**src/rtl/config.vh**
```
// Shared datapath widths and wb_arb parameter defaults.
`ifndef CONFIG_VH
`define CONFIG_VH
`define WORD_W            32
`define REG_IDX_W         5
`define WB_ARB_DEPTH      2
`define WB_ARB_STARVE_MAX 4
`endif

```
**src/rtl/wb_arb_pkg.sv**
```systemverilog
// Types shared by the write-back arbiter and its LLU result FIFO.
`include "config.vh"
package wb_arb_pkg;
  localparam int unsigned WORD_W    = `WORD_W;
  localparam int unsigned REG_IDX_W = `REG_IDX_W;

  typedef struct packed {
    logic [REG_IDX_W-1:0] rd;
    logic [WORD_W-1:0]    data;
    logic                 kill;
  } ll_entry_t;
endpackage

```
**src/rtl/wb_arb_fifo.sv**
```systemverilog
// DEPTH-entry register FIFO of LLU results with per-entry WAW kill bits.
module wb_arb_fifo
  import wb_arb_pkg::*;
#(
  parameter int unsigned DEPTH = 2
) (
  input  logic                         clk,
  input  logic                         clr_n,
  input  logic                         push,
  input  ll_entry_t                    push_entry,
  input  logic                         pop,
  input  logic                         kill_en,
  input  logic [REG_IDX_W-1:0]         kill_reg,
  output ll_entry_t                    head,
  output logic [$clog2(DEPTH):0]       count
);
  localparam int unsigned PTR_W = $clog2(DEPTH);
  localparam int unsigned CNT_W = PTR_W + 1;

  ll_entry_t        mem [DEPTH];
  logic [PTR_W-1:0] rd_ptr;
  logic [PTR_W-1:0] wr_ptr;

  assign head = mem[rd_ptr];

  // Kill marking runs before the push write so a fresh entry keeps its own kill bit.
  always_ff @(posedge clk or negedge clr_n) begin
    if (!clr_n) begin
      for (int i = 0; i < DEPTH; i++) mem[i] <= '0;
      rd_ptr <= '0;
      wr_ptr <= '0;
      count  <= '0;
    end else begin
      if (kill_en) begin
        for (int i = 0; i < DEPTH; i++) begin
          if (mem[i].rd == kill_reg) mem[i].kill <= 1'b1;
        end
      end
      if (push) begin
        mem[wr_ptr] <= push_entry;
        wr_ptr      <= wr_ptr + PTR_W'(1);
      end
      if (pop) rd_ptr <= rd_ptr + PTR_W'(1);
      count <= count + CNT_W'(push) - CNT_W'(pop);
    end
  end
endmodule

```
**src/rtl/wb_arb.sv**
```systemverilog
// Register-file write-port arbiter: pipeline write-back first, queued LLU results in idle slots.
// Optional WB_ARB_BYPASS_EN lets an LLU result write straight through when the queue is empty.
`include "config.vh"
module wb_arb
  import wb_arb_pkg::*;
#(
  parameter int unsigned DEPTH      = `WB_ARB_DEPTH,
  parameter int unsigned STARVE_MAX = `WB_ARB_STARVE_MAX
) (
  input  logic                 clk,
  input  logic                 clr_n,
  input  logic                 i_wb_en,
  input  logic [REG_IDX_W-1:0] i_wb_reg,
  input  logic [WORD_W-1:0]    i_wb_data,
  input  logic                 i_ll_valid,
  output logic                 o_ll_ready,
  input  logic [REG_IDX_W-1:0] i_ll_reg,
  input  logic [WORD_W-1:0]    i_ll_data,
  output logic                 o_rf_we,
  output logic [REG_IDX_W-1:0] o_rf_reg,
  output logic [WORD_W-1:0]    o_rf_data,
  output logic                 o_pipe_stall,
  output logic                 o_ll_pending
);
  localparam int unsigned CNT_W = $clog2(DEPTH) + 1;
  localparam int unsigned STV_W = $clog2(STARVE_MAX + 1);

  ll_entry_t        head;
  ll_entry_t        push_entry;
  logic [CNT_W-1:0] count;
  logic             wb_grant;
  logic             head_valid;
  logic             head_live;
  logic             ll_grant;
  logic             bypass;
  logic             pop;
  logic             push;
  logic [STV_W-1:0] starve_cnt;
  logic [STV_W-1:0] starve_nxt;
  logic             stall_nxt;

  // Grant, pop/push and write-port mux; dead heads drain even under a pipeline write.
  always_comb begin
    wb_grant   = i_wb_en && (i_wb_reg != '0);
    head_valid = (count != '0);
    head_live  = head_valid && !head.kill && (head.rd != '0);
    ll_grant   = !wb_grant && head_live;
    pop        = head_valid && (ll_grant || !head_live);
`ifdef WB_ARB_BYPASS_EN
    bypass     = !head_valid && i_ll_valid && !wb_grant;
`else
    bypass     = 1'b0;
`endif
    o_ll_ready = (count < CNT_W'(DEPTH)) || bypass;
    push       = i_ll_valid && o_ll_ready && !bypass;
    push_entry = '{rd: i_ll_reg, data: i_ll_data, kill: wb_grant && (i_ll_reg == i_wb_reg)};

    o_rf_we   = 1'b0;
    o_rf_reg  = '0;
    o_rf_data = '0;
    if (clr_n) begin
      if (wb_grant) begin
        o_rf_we   = 1'b1;
        o_rf_reg  = i_wb_reg;
        o_rf_data = i_wb_data;
      end else if (ll_grant) begin
        o_rf_we   = 1'b1;
        o_rf_reg  = head.rd;
        o_rf_data = head.data;
      end else if (bypass && (i_ll_reg != '0)) begin
        o_rf_we   = 1'b1;
        o_rf_reg  = i_ll_reg;
        o_rf_data = i_ll_data;
      end
    end
    o_ll_pending = head_valid;
  end

  // Starvation tracking: stall is requested once a live head has waited STARVE_MAX cycles.
  always_comb begin
    starve_nxt = '0;
    stall_nxt  = 1'b0;
    if (head_live && !ll_grant) begin
      starve_nxt = (starve_cnt >= STV_W'(STARVE_MAX)) ? starve_cnt : starve_cnt + STV_W'(1);
      stall_nxt  = o_pipe_stall || (starve_nxt >= STV_W'(STARVE_MAX));
    end
  end

  always_ff @(posedge clk or negedge clr_n) begin
    if (!clr_n) begin
      starve_cnt   <= '0;
      o_pipe_stall <= 1'b0;
    end else begin
      starve_cnt   <= starve_nxt;
      o_pipe_stall <= stall_nxt;
    end
  end

  wb_arb_fifo #(.DEPTH(DEPTH)) u_fifo (
    .clk        (clk),
    .clr_n      (clr_n),
    .push       (push),
    .push_entry (push_entry),
    .pop        (pop),
    .kill_en    (wb_grant),
    .kill_reg   (i_wb_reg),
    .head       (head),
    .count      (count)
  );
endmodule

```
**config.mk**
```make
export PLATFORM = asap7
export DESIGN_NAME = wb_arb
export DESIGN_NICKNAME = d
export VERILOG_FILES = /design/src/rtl/wb_arb_pkg.sv /design/src/rtl/wb_arb_fifo.sv /design/src/rtl/wb_arb.sv
export VERILOG_INCLUDE_DIRS = /design/src /design/src/rtl
export SDC_FILE = /design/constraint.sdc
export NUM_CORES = 1
export LEC_CHECK = 0
export ABC_AREA = 1
export BUFFER_PORTS_ARGS = -buffer_cell BUFx2_ASAP7_75t_R
export CAP_MARGIN = 30
export CORE_ASPECT_RATIO = 0.75
export CORE_MARGIN = 2.5
export CORE_UTILIZATION = 45
export CORNER = BC
export CTS_BUF_LIST = BUFx8_ASAP7_75t_R
export DETAILED_ROUTE_END_ITERATION = 16
export PLACE_DENSITY = 0.65
export SYNTH_ARGS = -nofsm -noshare
export SYNTH_HDL_FRONTEND = slang
export SYNTH_HIERARCHICAL = 1
export SYNTH_MINIMUM_KEEP_SIZE = 0
export SYNTH_SLANG_ARGS = --single-unit
```
**constraint.sdc**
```tcl
# times in ps, capacitances in fF
create_clock -name clk -period 310 [get_ports clk]
set_clock_uncertainty 10 [all_clocks]
set_input_delay 0 -clock clk [delete_from_list [all_inputs] [get_ports clk]]
set_output_delay 0 -clock clk [all_outputs]
set_load 1 [all_outputs]
```
==> impl_metrics.xml <==
<?xml version="1.0" encoding="UTF-8"?>
<metrics>
  <group name="power">
    <metric name="p_leak" unit="nW">53.4</metric>
    <metric name="irDropWorstVdd" unit="mV">12.3</metric>
    <metric name="power-per-cell-area" unit="mW/mm^2">25200</metric>
  </group>
  <group name="timing">
    <metric name="setup_violations" unit="">0</metric>
    <metric name="maxSlewViolCount" unit="">0</metric>
    <metric name="period_needed" unit="ps">290</metric>
    <metric name="final-hold-violation-count" unit="">1</metric>
    <metric name="max_clock_freq" unit="MHz">3450</metric>
    <metric name="fin_setup_tns" unit="ps">0</metric>
    <metric name="worst_pin_slew" unit="ps">182</metric>
    <metric name="final.period_utilization" unit="">0.935</metric>
    <metric name="timing.max_slew.rel_slack" unit="">0.431</metric>
    <metric name="fin_hold_ws" unit="ps">-0.792</metric>
    <metric name="unrepaired_setup_endpoints_after_global_routing" unit="">false</metric>
  </group>
  <group name="synth">
    <metric name="synth-seq-cells" unit="">84</metric>
    <metric name="ys_seq_area_frac" unit="">0.397</metric>
    <metric name="syn-instance-count" unit="">579</metric>
    <metric name="synth_top_area_cell" unit="">DFFASRHQNx1</metric>
    <metric name="ys_types" unit="">25</metric>
    <metric name="synthDominantCellAreaShare" unit="">0.397</metric>
    <metric name="synthesis.area" unit="um^2">80.2</metric>
    <metric name="post_synth.cell_area_avg" unit="um^2">0.139</metric>
    <metric name="yosysWarningCount" unit="">33</metric>
    <metric name="synth_area_leaders" unit="">DFFASRHQNx1 40%, NOR2x1 14%, AO21x1 10%</metric>
  </group>
  <group name="floorplan">
    <metric name="die_y" unit="um">16.6</metric>
    <metric name="die_span_x" unit="um">20.4</metric>
    <metric name="design.core.area" unit="um^2">174</metric>
    <metric name="initial_utilization" unit="">0.461</metric>
    <metric name="io_pins" unit="">119</metric>
    <metric name="rows" unit="">42</metric>
    <metric name="design.die.area" unit="um^2">338</metric>
  </group>
  <group name="critical_path">
    <metric name="critical_path.cell_chain" unit="">BUFx6f &gt; NOR2x1 &gt; AO21x1 &gt; NOR3x1 &gt; AOI21x1 &gt; BUFx6f &gt; NAND3x1 &gt; AOI21x1 &gt; BUFx2</metric>
    <metric name="worstSetupEndpointType" unit="">primary output</metric>
    <metric name="worst_setup_path_start_kind" unit="">register</metric>
    <metric name="critical_path_class" unit="">reg2out</metric>
    <metric name="timing.reg2reg.setup_slack" unit="ps">55</metric>
    <metric name="r2r-end" unit="">u_fifo/mem[66]</metric>
    <metric name="max_stage_delay" unit="ps">44</metric>
    <metric name="r2r_cells" unit="">7</metric>
    <metric name="critical_path.startpoint" unit="">u_fifo/rd_ptr</metric>
    <metric name="crit-reg2reg-launch" unit="">u_fifo/count[1]</metric>
    <metric name="cp_data_arrival_time" unit="ps">280</metric>
    <metric name="timing.critical_path.fanout_max" unit="">38</metric>
    <metric name="cp_data_required_time" unit="ps">300</metric>
    <metric name="critPathSlowestCell" unit="">DFFASRHQNx1</metric>
  </group>
  <group name="drt">
    <metric name="detail_route.iter0.violations" unit="">136</metric>
    <metric name="detail_route.wl_per_cell" unit="um">1.83</metric>
    <metric name="ant_nets" unit="">0</metric>
    <metric name="wirelength" unit="mm">1.91</metric>
    <metric name="drt_first_pass_iters" unit="">4</metric>
    <metric name="route.detailed.drc" unit="">0</metric>
    <metric name="via_per_inst" unit="">6.12</metric>
    <metric name="num_vias" unit="">6374</metric>
  </group>
  <group name="cells_and_area">
    <metric name="final_common_cell" unit="">BUFx2</metric>
    <metric name="antenna_cells" unit="">0</metric>
    <metric name="layout.cells.most_common_list" unit="">310 x BUFx2, 126 x NOR2x1, 92 x AO21x1</metric>
    <metric name="layout-area-overhead-vs-synth" unit="%">34.3</metric>
    <metric name="layout-drive-gt1-share" unit="">0.407</metric>
    <metric name="finalNetCount" unit="">1031</metric>
    <metric name="layout.cell_area.non_filler" unit="um^2">108</metric>
  </group>
  <group name="grt">
    <metric name="first_global_vias" unit="">5975</metric>
    <metric name="grt_use_total" unit="">0.0677</metric>
    <metric name="first_pass_grt_wire_length" unit="mm">3.04</metric>
    <metric name="grt_max_degree" unit="">76</metric>
    <metric name="total_gr_overflow" unit="">0</metric>
  </group>
  <group name="run_status">
    <metric name="outcome" unit="">complete, but fails checks</metric>
    <metric name="failed_checks" unit="">hold timing</metric>
  </group>
  <group name="hold_path">
    <metric name="hold_end" unit="">o_pipe_stall</metric>
    <metric name="worstHoldStart" unit="">i_wb_en</metric>
    <metric name="hp-class" unit="">in2reg</metric>
    <metric name="min_delay_path_depth" unit="">6</metric>
  </group>
  <group name="clocking">
    <metric name="post_cts_resize_count" unit="">0</metric>
    <metric name="maximum_count_of_clock_buffers_along_a_single_path" unit="">2</metric>
    <metric name="clock_tree_from_tritoncts" unit="">built</metric>
    <metric name="cts_made_buffers" unit="">9</metric>
    <metric name="cts.root.buffer_cell" unit="">BUFx8</metric>
    <metric name="cts_num_sinks" unit="">84</metric>
    <metric name="clk_latency" unit="ps">42</metric>
    <metric name="clkSlewWorstSetupHoldPaths" unit="ps">14</metric>
    <metric name="htree_levels" unit="">3</metric>
  </group>
  <group name="placement">
    <metric name="standard_cell_area_after_detailed_placement" unit="um^2">91.5</metric>
    <metric name="detailedPlacementHpwl" unit="mm">1.30</metric>
    <metric name="gpl.final_weighted_congestion" unit="">0.533</metric>
    <metric name="buffer_ports.inserted" unit="">118</metric>
  </group>
  <group name="job">
    <metric name="cap_viol_max_count" unit="">0</metric>
  </group>
</metrics>
## layout make-up
| cell class | instances | area [um^2] |
|---|---|---|
| multi-input cells | 402 | 41.3 |
| fillers | 952 | 66.2 |
| tie cells | 84 | 3.67 |
| clock buffers | 10 | 1.75 |
| inverters | 51 | 2.30 |
| well taps | 84 | 2.45 |
| repair buffers | 321 | 24.0 |
| flip-flops and latches | 84 | 31.8 |
| clock inverters | 6 | 0.365 |
## worst max-delay path, delay by kind of cell, from the launching register on
family,cells,cell delay (ps)
AOI/OAI and AO/OA,3,44
buffers and inverters,3,70
DFF,1,44
and+or+nand+nor,3,54
## layer usage
layer  global-route usage  up-vias  wire length, um
M2                  0.155     3458              769
M4                 0.0364       65              211
M1                      -     2516                -
M5                 0.0189        0               71
M3                  0.123      335              856
M7                      0        -                0
M6                      0        0                0
## state kept, by name (all words and copies together), names as in the netlist
| signal | count |
|---|---|
| o_pipe_stall | 1 |
| starve_cnt | 3 |
| u_fifo/count | 2 |
| u_fifo/mem | 76 |
| u_fifo/rd_ptr | 1 |
| u_fifo/wr_ptr | 1 |
## metrics by stage
| step | hold WS (ps) | worst slack [ps] | cells | power [mW] | util |
|---|---|---|---|---|---|
| finish | -0.792 | 20.0 | 1042 | 2.72 | 0.619 |
| global route | 0.138 | 15.1 | 1042 | 2.82 | 0.619 |
| CTS | -36.4 | 12.8 | 1020 | 2.70 | 0.610 |
| detailed placement | 0.889 | 49.3 | 833 | 2.25 | 0.526 |
| global placement | 0.762 | 52.8 | 832 | 2.24 | 0.524 |
| floorplan | -26.9 | 12.2 | 661 | 2.13 | - |
## worst max path at each step
stage                     cells after the start         endpoint  slack [ps]
final                                         9     o_rf_data[1]          20
after global routing                          9     o_rf_data[0]          15
after CTS                                     8    o_rf_data[20]          13
after detailed placement                      9  u_fifo/count[1]          49
after global placement                        9  u_fifo/count[1]          53
after floorplan                              12  u_fifo/count[1]          12
## synthesized netlist by cell type (all sizes together)
| cell type | n |
|---|---|
| AND2 | 5 |
| AND3 | 3 |
| AO21 | 112 |
| AOI21 | 41 |
| BUF | 40 |
| DFFASRHQN | 84 |
| INV | 51 |
| NAND2 | 44 |
| NAND3 | 39 |
| NOR2 | 127 |
| NOR3 | 2 |
| OA21 | 4 |
| OAI21 | 4 |
| OR2 | 2 |
| TIEHI | 2 |
| XNOR2 | 12 |
| XOR2 | 7 |
## cell families (layout without fill, tap and decap cells)
group / count (synthesis) / in the layout / synth area share
flops: 84 / 84 / 0.397
other cells: 2 / 84 / 0.00109
xor+xnor: 19 / 19 / 0.0380
simple gates: 222 / 222 / 0.281
compound gates: 161 / 161 / 0.196
buf+inv: 91 / 388 / 0.0867
## power breakdown
part	switching, mW	leakage [nW]	total [mW]	internal (mW)
logic	0.767	42.0	1.55	0.783
registers	0.177	9.62	0.869	0.692
clock network	0.148	1.73	0.301	0.153
total	1.09	53.4	2.72	1.63
## repair_timing
| item | 4_1_cts | 5_1_grt |
|---|---|---|
| setup endpoints to repair | 0 | 15 |
| setup buffers | 0 | 1 |
| hold buffers | 171 | 21 |
| hold endpoints to repair | 119 | 17 |
Note: power is estimated with default switching activity, not from simulation.
